### config.mk
export PLATFORM = asap7
export DESIGN_NAME = iod_delay_ctrl
export DESIGN_NICKNAME = d
export VERILOG_FILES = /design/src/rtl/iod_delay_ctrl.sv
export SDC_FILE = /design/constraint.sdc
export NUM_CORES = 1
export LEC_CHECK = 0
export ABC_CLOCK_PERIOD_IN_PS = 541
export BUFFER_PORTS_ARGS = -buffer_cell BUFx2_ASAP7_75t_R
export CAP_MARGIN = 20
export CORE_UTILIZATION = 50
export CORNER = TC
export CTS_CLUSTER_DIAMETER = 15
export DETAILED_ROUTE_END_ITERATION = 8
export HOLD_SLACK_MARGIN = 10.0
export PLACE_DENSITY = 0.7
export SETUP_SLACK_MARGIN = 20.0
export SLEW_MARGIN = 20
export SYNTH_ARGS = -nofsm -noshare
export SYNTH_HDL_FRONTEND = slang
export SYNTH_SLANG_ARGS = --single-unit
### constraint.sdc
# times in ps, capacitances in fF
create_clock -name CLK -period 541 [get_ports CLK]
set_input_delay 108.2 -clock CLK [delete_from_list [all_inputs] [get_ports CLK]]
set_output_delay 108.2 -clock CLK [all_outputs]
set_load 10 [all_outputs]
### src/rtl/iod_delay_ctrl.sv
`default_nettype none
// ============================================================================
// Module : iod_delay_ctrl
// Brief  : Dynamic I/O delay-line controller. Steps taps one at a time with
//          settle time, tracks the current tap and reports done/out-of-range.
// Rev    : 1.0  initial release
// ============================================================================
module iod_delay_ctrl #(
    parameter int TAP_W         = 7,
    parameter int MAX_TAP       = 127,
    parameter int DEFAULT_TAP   = 1,
    parameter int SETTLE_CYCLES = 4
) (
    input  logic             CLK,
    input  logic             ARST_N,
    input  logic             REQ_VALID,
    output logic             REQ_READY,
    input  logic             REQ_RELOAD,
    input  logic [TAP_W-1:0] REQ_TAP,
    output logic             DONE,
    output logic             ERR,
    output logic [TAP_W-1:0] CUR_TAP,
    output logic             DELAY_LINE_MOVE,
    output logic             DELAY_LINE_DIRECTION,
    output logic             DELAY_LINE_LOAD,
    input  logic             DELAY_LINE_OUT_OF_RANGE
);

    localparam int               CNT_W       = (SETTLE_CYCLES > 1) ? $clog2(SETTLE_CYCLES) : 1;
    localparam logic [CNT_W-1:0] SETTLE_LAST = CNT_W'(SETTLE_CYCLES - 1);
    localparam logic [TAP_W-1:0] MAX_TAP_V   = TAP_W'(MAX_TAP);
    localparam logic [TAP_W-1:0] DEF_TAP_V   = TAP_W'(DEFAULT_TAP);

    // What started the current settle window decides where it ends.
    localparam logic [1:0] SRC_INIT = 2'd0;
    localparam logic [1:0] SRC_LOAD = 2'd1;
    localparam logic [1:0] SRC_MOVE = 2'd2;

    typedef enum logic [2:0] {
        ST_INIT_LOAD = 3'd0,
        ST_IDLE      = 3'd1,
        ST_LOAD      = 3'd2,
        ST_SETUP     = 3'd3,
        ST_MOVE      = 3'd4,
        ST_SETTLE    = 3'd5,
        ST_FIN       = 3'd6
    } state_t;

    state_t           state_q, state_d;
    logic [CNT_W-1:0] cnt_q, cnt_d;
    logic [TAP_W-1:0] cur_q, cur_d;
    logic [TAP_W-1:0] target_q, target_d;
    logic             dir_q, dir_d;
    logic             err_q, err_d;
    logic [1:0]       src_q, src_d;
    logic             armed_q, armed_d;

    always_ff @(posedge CLK or negedge ARST_N) begin
        if (!ARST_N) begin
            state_q  <= ST_INIT_LOAD;
            cnt_q    <= '0;
            cur_q    <= DEF_TAP_V;
            target_q <= DEF_TAP_V;
            dir_q    <= 1'b0;
            err_q    <= 1'b0;
            src_q    <= SRC_INIT;
            armed_q  <= 1'b0;
        end else begin
            state_q  <= state_d;
            cnt_q    <= cnt_d;
            cur_q    <= cur_d;
            target_q <= target_d;
            dir_q    <= dir_d;
            err_q    <= err_d;
            src_q    <= src_d;
            armed_q  <= armed_d;
        end
    end

    always_comb begin
        state_d  = state_q;
        cnt_d    = cnt_q;
        cur_d    = cur_q;
        target_d = target_q;
        dir_d    = dir_q;
        err_d    = err_q;
        src_d    = src_q;
        armed_d  = armed_q;
        case (state_q)
            // The first clock after reset release arms the pulse so that
            // LOAD stays low while ARST_N is still asserted.
            ST_INIT_LOAD: begin
                if (!armed_q) begin
                    armed_d = 1'b1;
                end else begin
                    cur_d   = DEF_TAP_V;
                    cnt_d   = SETTLE_LAST;
                    src_d   = SRC_INIT;
                    state_d = ST_SETTLE;
                end
            end
            ST_IDLE: begin
                if (REQ_VALID) begin
                    err_d = 1'b0;
                    if (REQ_RELOAD) begin
                        state_d = ST_LOAD;
                    end else if (REQ_TAP > MAX_TAP_V) begin
                        err_d   = 1'b1;
                        state_d = ST_FIN;
                    end else if (REQ_TAP == cur_q) begin
                        state_d = ST_FIN;
                    end else begin
                        target_d = REQ_TAP;
                        state_d  = ST_SETUP;
                    end
                end
            end
            ST_LOAD: begin
                cur_d   = DEF_TAP_V;
                cnt_d   = SETTLE_LAST;
                src_d   = SRC_LOAD;
                state_d = ST_SETTLE;
            end
            ST_SETUP: begin
                dir_d   = (target_q > cur_q);
                state_d = ST_MOVE;
            end
            ST_MOVE: begin
                cur_d   = dir_q ? cur_q + 1'b1 : cur_q - 1'b1;
                cnt_d   = SETTLE_LAST;
                src_d   = SRC_MOVE;
                state_d = ST_SETTLE;
            end
            ST_SETTLE: begin
                // Out-of-range only means something after a step; undo it.
                if ((src_q == SRC_MOVE) && DELAY_LINE_OUT_OF_RANGE) begin
                    cur_d   = dir_q ? cur_q - 1'b1 : cur_q + 1'b1;
                    err_d   = 1'b1;
                    state_d = ST_FIN;
                end else if (cnt_q == '0) begin
                    if (src_q == SRC_INIT) begin
                        state_d = ST_IDLE;
                    end else if (src_q == SRC_LOAD) begin
                        state_d = ST_FIN;
                    end else if (cur_q == target_q) begin
                        state_d = ST_FIN;
                    end else begin
                        state_d = ST_SETUP;
                    end
                end else begin
                    cnt_d = cnt_q - 1'b1;
                end
            end
            ST_FIN: begin
                state_d = ST_IDLE;
            end
            default: begin
                state_d = ST_INIT_LOAD;
            end
        endcase
    end

    assign REQ_READY            = (state_q == ST_IDLE);
    assign DONE                 = (state_q == ST_FIN);
    assign ERR                  = err_q;
    assign CUR_TAP              = cur_q;
    assign DELAY_LINE_MOVE      = (state_q == ST_MOVE);
    assign DELAY_LINE_DIRECTION = dir_q;
    assign DELAY_LINE_LOAD      = (state_q == ST_LOAD) || ((state_q == ST_INIT_LOAD) && armed_q);

endmodule
`default_nettype wire

==> results of run 1 <==
==> worst paths after layout <==
path	from	to	slack, ps	depth (start not counted)
max in group asynchronous	ARST_N	target_q[0]	418	1
worst max register to register	state_q[1]	CUR_TAP[3]	214	5
worst min-delay path	ARST_N	CUR_TAP[6]	67	1
worst min register to register	ERR	ERR	67	2
worst max-delay path	state_q[2]	DELAY_LINE_MOVE	143	3
min in group CLK	ERR	ERR	67	2
==> cell usage in the layout (no fill, tap or decap), types with 2 or more instances in the layout <==
cell type,n
OR5x1,2
AOI21x1,3
OR2x2,3
OR4x1,6
OA211x2,4
AND3x1,13
OAI22x1,4
AO21x2,2
AND4x1,2
TIEHIx1,24
OR3x1,11
XNOR2x2,7
XOR2x2,6
OAI21x1,2
NAND2x1,7
AO22x1,3
NOR2x1,8
XNOR2x1,3
AO21x1,18
AOI22x1,3
DFFASRHQNx1,24
OA21x2,10
INVx1,28
AO221x1,5
AND2x2,9
BUFx2,27
==> routing by layer <==
| metal | track usage | wire length (um) |
|---|---|---|
| M7 | 0 | 0 |
| M2 | 0.1820 | 204 |
| M3 | 0.1394 | 245 |
| M5 | 0.01850 | 17 |
| M4 | 0.01723 | 50 |
| M6 | 0 | 0 |
==> registers in the layout, summed over array words and instances (netlist names) <==
signal / flops
src_q: 2
cnt_q: 2
CUR_TAP: 7
state_q: 3
ERR: 1
DELAY_LINE_DIRECTION: 1
target_q: 7
armed_q: 1
==> cell type report <==
cell class / count / area [um^2] / share of cell area
multi-input combinational: 140 / 15.56 / 0.5076
sequential: 24 / 9.098 / 0.2969
timing repair buffer: 24 / 1.750 / 0.05709
tap: 54 / 1.575 / 0.05138
inverter: 28 / 1.225 / 0.03996
tie: 24 / 1.050 / 0.03425
clock buffer: 4 / 0.3937 / 0.01284
==> cells by family after synthesis <==
logic type / count (synthesis) / synth area share
and+or+nand+nor: 66 / 0.2247
AOI/OAI and AO/OA: 58 / 0.2459
buffers and inverters: 42 / 0.1023
DFF: 24 / 0.3307
xor gates and xnor gates: 16 / 0.09486
other: 1 / 0.001590
==> power breakdown <==
| part | total [mW] | leakage [nW] | internal (mW) | switching, mW |
|---|---|---|---|---|
| clock network | 0.0286 | 0.443 | 0.0120 | 0.0166 |
| logic | 0.262 | 16.0 | 0.122 | 0.141 |
| registers | 0.123 | 4.10 | 0.0804 | 0.0425 |
| total | 0.414 | 20.5 | 0.214 | 0.200 |
==> critical path, stage by stage, from the launching register on <==
cell and delay [ps]:
DFFASRHQNx1 106, INVx1 53, AND3x1 39, BUFx2 40
==> per-stage QoR <==
stage                     setup WS (ps)  power (mW)  instances    util  cell area, um^2
final                             142.9      0.4139        298  0.5724            30.65
after CTS                         142.9      0.4137        298  0.5724            30.65
after floorplan                   225.1      0.3676        230       -            28.52
after global routing              132.5      0.4282        298  0.5724            30.65
after detailed placement          208.2      0.3857        294  0.5651            30.25
after global placement            209.3      0.3842        294  0.5651            30.25
==> metrics.md, run 1 <==
| Metric | Value |
|---|---|
| Synth cell count leaders | `28 x INVx1, 24 x DFFASRHQNx1, 18 x AO21x1` |
| Unrepaired setup endpoints after global routing | `false` |
| Pwr Density | `13,510 mW/mm^2` |
| Starting Density | `0.5139` |
| Synth Flop Type | `DFFASRHQNx1` |
| Most common cell in the netlist | `INVx1` |
| Clk buf depth | `2` |
| Tcrit/Tclk final | `0.7358` |
| Synth Area per Inst | `0.1329 um^2` |
| First-pass GRT wire length | `828 um` |
| # IOs | `25` |
| Via count | `2,015` |
| Pre-Repair DR Iteration Count | `2` |
| Largest net degree at the start of global routing | `25` |
| FFs w/ async S/R, synth | `1.000` |
| Max-cap violations | `0` |
| Die width | `9.417 um` |
| Yosys cell types | `39` |
| Core Box Area | `53.54 um^2` |
| Req. time, crit path | `433 ps` |
| Number of vias per cell | `6.762` |
| Final Wtd Congestion | `0.5394` |
| Max Transition Viols Final | `0` |
| # Post-CTS Setup Buffers | `0` |
| Hold-fix buffer count after cts | `0` |
| Fmax | `2512 MHz` |
| Worst Hold Class | `in2async` |
| Resized cells post-CTS | `0` |
| DRT iter0 DRCs | `55` |
| Synthesized area | `27.51 um^2` |
| Final #Nets | `257` |
| Die area | `88.68 um^2` |
| Final Hold Viols | `0` |
| Die height | `9.417 um` |
| # rows | `27` |
| Largest area contributor in the netlist | `DFFASRHQNx1` |
| N_diodes | `0` |
| Final Skew | `4.563 ps` |
| Startpoint types | `flop` |
| Critical Path AT | `290 ps` |
| Sum Neg Setup Slack | `0 ps` |
| Status | `completed` |
| Detail Route Antenna Nets | `0` |
| CP Capture Type | `output port` |
| Final setup vio count | `0` |
| CTS Root Cell | `BUFx2` |
| TritonCTS clock tree | `done` |
| Synth warnings | `1` |
| Clock slew at reported path FFs | `43 ps` |
| # clock sinks | `24` |
| Pleak | `20.50 nW` |
| Critical path type | `reg2out` |
| Worst hold slack | `66.74 ps` |
| Synth top area cells | `DFFASRHQNx1 33%, AO21x1 5.7%, INVx1 4.5%` |
| Residual DRC | `0` |
| Slew @ Worst Pin | `114.6 ps` |
| Layout filler cell count | `332` |
| Layout area overhead | `11.40%` |
| DR WL/cell | `1.735 um` |
| Register area share after synthesis | `0.3307` |
| Synthesized instance count | `207` |
| VDD IR-drop max | `2.408 mV` |
| Flops & latches, synth | `24` |
| Remaining global-route overflow | `0` |
| Final WL | `517 um` |
| CP Max Fanout | `14` |
| Post-DP HPWL | `388.8 um` |
| Clk Latency, worst-skew pair | `50 ps` |
| Share of Yosys cell area claimed by the top area cell type | `0.3307` |
| Min Tclk post-route | `398.1 ps` |
| Port buffer count | `24` |
| Vias in the first global route | `1,753` |
| H-tree depth | `1` |
| Global-route usage over all layers | `0.07351` |
| Inserted Clock Buffers | `3` |
| Rel. slew slack | `0.6420` |
| Layout cell share with drive strength beyond 1 | `0.3115` |
(Power assumes the default switching activity.)
==> run 2: changes to the inputs <==
- ABC_CLOCK_PERIOD_IN_PS: 541 -> 380
- clock period: 541 -> 380 ps (I/O delays scaled with it)
==> run 2 against run 1 <==
Net effect:
- first-iteration DRC count is 18% higher
- highest routed layer unchanged
- wire length is 3.9% higher
- via count is 1.6% higher
- worst hold slack worse by 31 ps
- total power is 47% higher
- combinational power is 56% higher
- critical path type unchanged
==> metrics.md, run 2 (same netlist as run 1, synthesis figures left out) <==
| Metric | Value |
|---|---|
| DR WL/cell | `1.755 um` |
| Clock slew at reported path FFs | `44 ps` |
| Register area | `9.098 um^2` |
| Die area | `88.68 um^2` |
| CP Max Fanout | `11` |
| # IOs | `25` |
| Final Non-Filler Cells | `306` |
| Unrepaired setup endpoints after global routing | `false` |
| Final setup vio count | `0` |
| Die width | `9.417 um` |
| Die height | `9.417 um` |
| Highest-count cells in the layout ignoring fill and taps | `27 x INVx1, 27 x BUFx2, 24 x DFFASRHQNx1, 24 x TIEHIx1, 18 x AO21x1` |
| Final Hold Viols | `0` |
| # clock sinks | `24` |
| Layout area overhead | `13.99%` |
| CP Capture Type | `output port` |
| Starting Density | `0.5139` |
| Worst setup margin | `38.00 ps` |
| Final WL | `537 um` |
| # rows | `27` |
| Pwr Density | `19,340 mW/mm^2` |
| Number of vias per cell | `6.693` |
| VDD IR-drop max | `4.315 mV` |
| CTS Root Cell | `BUFx2` |
| Clk Latency, worst-skew pair | `51 ps` |
| Clk buf depth | `2` |
| Pleak | `21.58 nW` |
| Cell Area, Placed | `30.52 um^2` |
| Largest net degree at the start of global routing | `25` |
| Hold-fix buffer count after cts | `0` |
| Inserted Clock Buffers | `3` |
| Worst hold slack | `35.52 ps` |
| Final #Nets | `265` |
| Min Tclk post-route | `342.0 ps` |
| Residual DRC | `0` |
| H-tree depth | `1` |
| Via count | `2,048` |
| Remaining global-route overflow | `0` |
| Global-route usage over all layers | `0.07795` |
| Post-DP HPWL | `406.5 um` |
| Tcrit/Tclk final | `0.9000` |
| Critical path type | `reg2out` |
| Final Wtd Congestion | `0.5564` |
| Vias in the first global route | `1,873` |
| Layout cell share with drive strength beyond 1 | `0.3373` |
| Startpoint types | `flop` |
| Final Skew | `5.509 ps` |
| Place WS | `68.78 ps` |
| Slew @ Worst Pin | `111.1 ps` |
| Critical Path AT | `266 ps` |
| Max-cap violations | `0` |
| Pre-Repair DR Iteration Count | `4` |
| DRT iter0 DRCs | `65` |
| N_diodes | `0` |
| Fmax | `2924 MHz` |
| Area of the multi-input gates | `15.56 um^2` |
| Port buffer count | `24` |
| Core Box Area | `53.54 um^2` |
| Post-route cell area | `31.36 um^2` |
| Req. time, crit path | `304 ps` |
| Status | `completed` |
| Sum Neg Setup Slack | `0 ps` |
| Layout filler cell count | `317` |
| Worst Hold Class | `in2async` |
| Rel. slew slack | `0.6528` |
| TritonCTS clock tree | `done` |
| First-pass GRT wire length | `877 um` |
| Detail Route Antenna Nets | `0` |
| Cell count after placement | `297` |
| Max Transition Viols Final | `0` |
-- run 2: cell count changes in the layout (fill, tap and decap cells not counted), sizes merged --
cell,change
BUF,+8
-- run 2: worst max-delay path: stages, from the launching register on --
cell and delay (ps):
DFFASRHQNx1 97, INVx2 37, OA211x2 42, BUFx2 36
-- run 2: layer usage --
metal,vias to the layer above,track usage,wire length (um)
M1,785,-,-
M2,1121,0.1893,216
M3,123,0.1469,254
M4,19,0.01956,49
M5,0,0.02386,16
M6,0,0,0
M7,-,0,0
-- run 2: worst paths after layout --
kind | startpoint | endpoint | slack [ps] | cells after the start
worst max-delay path | state_q[1] | DELAY_LINE_LOAD | 38 | 3
worst min-delay path | ARST_N | CUR_TAP[3] | 36 | 1
worst max register to register | state_q[0] | CUR_TAP[1] | 70 | 7
worst min register to register | ERR | ERR | 67 | 2
max in group asynchronous | ARST_N | target_q[0] | 289 | 1
min in group CLK | REQ_TAP[6] | target_q[6] | 41 | 2
-- run 2: layout make-up --
cell class,count,area share
sequential,24,0.2901
clock buffer,4,0.01255
multi-input combinational,140,0.4960
inverter,28,0.03952
timing repair buffer,32,0.07810
tap,54,0.05021
tie,24,0.03347
-- run 2: metrics by stage --
stage               utilization  power, mW
floorplan                     -     0.5233
global placement         0.5700     0.5538
detailed placement       0.5700     0.5548
CTS                      0.5855     0.6056
global route             0.5858     0.6282
finish                   0.5858     0.6065
-- run 2: report_power, final --
part           switching (mW)  internal (mW)
registers              0.0435          0.114
logic                   0.222          0.186
clock network          0.0236         0.0170
total                   0.289          0.317
-- run 2: what timing repair did --
item                                    4_1_cts  5_1_grt
gates resized for setup                       0        1
setup buffers                                 5        0
endpoints found under the setup margin        3        2
gates cloned                                  0        0
==> run 3: changes to the inputs <==
- PLACE_DENSITY: 0.7 -> 0.72
==> run 3 against run 2 <==
Net effect:
- clock power down 2%
- cell area about the same
- non-clock buffer count unchanged
- sequential share of layout area about the same
- cell count unchanged
- maximum frequency up 6.4%
- worst hold slack worse by 0.63 ps
- global-route usage down 0.18 points
==> metrics.md, run 3 (same netlist as run 1, synthesis figures left out) <==
| Metric | Value |
|---|---|
| Leading cell type in the layout, fill and taps excluded | `INVx1` |
| VDD IR-drop max | `3.839 mV` |
| CTS Root Cell | `BUFx2` |
| Fmax | `3111 MHz` |
| Rel. slew slack | `0.6567` |
| Layout area overhead | `13.94%` |
| Pleak | `21.43 nW` |
| Die width | `9.417 um` |
| Port buffer count | `24` |
| Clk buf depth | `2` |
| # clock sinks | `24` |
| Min Tclk post-route | `321.4 ps` |
| Max Transition Viols Final | `0` |
| Critical Path AT | `245 ps` |
| M3 WL post-DR | `263 um` |
| Largest net degree at the start of global routing | `25` |
| Starting Density | `0.5139` |
| Max-cap violations | `0` |
| Cell count after placement | `296` |
| Req. time, crit path | `304 ps` |
| # rows | `27` |
| Final #Nets | `265` |
| Final Hold Viols | `0` |
| Die height | `9.417 um` |
| Core Box Area | `53.54 um^2` |
| # IOs | `25` |
| Final WL | `532 um` |
| First-pass GRT wire length | `863 um` |
| Worst Hold Class | `in2async` |
| DRT iter0 DRCs | `28` |
| H-tree depth | `1` |
| N_diodes | `0` |
| Global-route usage over all layers | `0.07613` |
| Die area | `88.68 um^2` |
| Final Skew | `4.460 ps` |
| Inserted Clock Buffers | `3` |
| Tcrit/Tclk final | `0.8459` |
| Residual DRC | `0` |
| Sum Neg Setup Slack | `0 ps` |
| Detail Route Antenna Nets | `0` |
| Status | `completed` |
| Clock slew at reported path FFs | `41 ps` |
| Vias in the first global route | `1,930` |
| Total power | `606.0 uW` |
| Pre-Repair DR Iteration Count | `3` |
| Final Non-Filler Cells | `306` |
| Final setup vio count | `0` |
| DR WL/cell | `1.739 um` |
| Final Wtd Congestion | `0.5294` |
| Post-DP HPWL | `400.2 um` |
| Critical Path Source | `CUR_TAP[1]` |
| Clk Latency, worst-skew pair | `50 ps` |
| Cell Area, Placed | `30.43 um^2` |
| Pwr Density | `19,330 mW/mm^2` |
| Worst hold slack | `34.89 ps` |
| CP Max Fanout | `12` |
| Unrepaired setup endpoints after global routing | `false` |
| Post-route cell area | `31.35 um^2` |
| Critical path type | `reg2out` |
| Highest-count cells in the layout ignoring fill and taps | `28 x INVx1, 27 x BUFx2, 24 x DFFASRHQNx1, 24 x TIEHIx1, 18 x AO21x1` |
| Layout cell share with drive strength beyond 1 | `0.3333` |
| Layout filler cell count | `323` |
| Remaining global-route overflow | `0` |
| CP Capture Type | `output port` |
| DR WL M4 | `43 um` |
| TritonCTS clock tree | `done` |
| Reg2reg start | `CUR_TAP[1]` |
| Number of vias per cell | `6.964` |
| Startpoint types | `flop` |
| Slew @ Worst Pin | `109.9 ps` |
| Wire length on M2 | `204 um` |
| Top Metal Used | `M5` |
| Via count | `2,131` |
-- run 3: path summary, 6_finish.rpt --
| kind | end | slack [ps] | depth (start not counted) |
|---|---|---|---|
| worst max-delay path | CUR_TAP[1] | 59 | 2 |
| worst min-delay path | CUR_TAP[6] | 35 | 1 |
| worst max register to register | target_q[3] | 73 | 5 |
| worst min register to register | ERR | 66 | 2 |
| max in group asynchronous | CUR_TAP[0] | 289 | 1 |
| min in group CLK | target_q[0] | 41 | 2 |
-- run 3: timing repair --
item                                    in CTS  in global routing
resized for setup                            0                  0
setup buffers                                6                  0
endpoints found under the setup margin       2                  0
hold buffers                                 0                  0
-- run 3: final cells by class --
cell class,count,area (um^2),area share
repair buffers,32,2.449,0.07814
multi-input cells,140,15.56,0.4963
flip-flops and latches,24,9.098,0.2902
tie cells,24,1.050,0.03349
well taps,54,1.575,0.05023
inverters,28,1.225,0.03907
clock buffers,4,0.3937,0.01256
-- run 3: where the power goes --
group	switching, mW	internal (mW)
clock	0.0227	0.0170
sequential	0.0448	0.114
combinational	0.221	0.187
-- run 3: worst max-delay path: stages (launching register included) --
cell and delay (ps):
DFFASRHQNx1 104, INVx1 42, BUFx2 47
-- run 3: metrics by stage --
stage	utilization	worst slack [ps]
6_report	0.5855	58.56
5_1_grt	0.5855	48.13
4_1_cts	0.5855	57.90
3_5_place_dp	0.5684	73.19
3_3_place_gp	0.5684	75.75
2_1_floorplan	-	96.30
-- run 3: metal layers --
metal,vias to the layer above,global-route usage
M1,785,-
M2,1183,0.1739
M3,140,0.1555
M4,23,0.01584
M5,0,0.02288
M6,0,0
M7,-,0
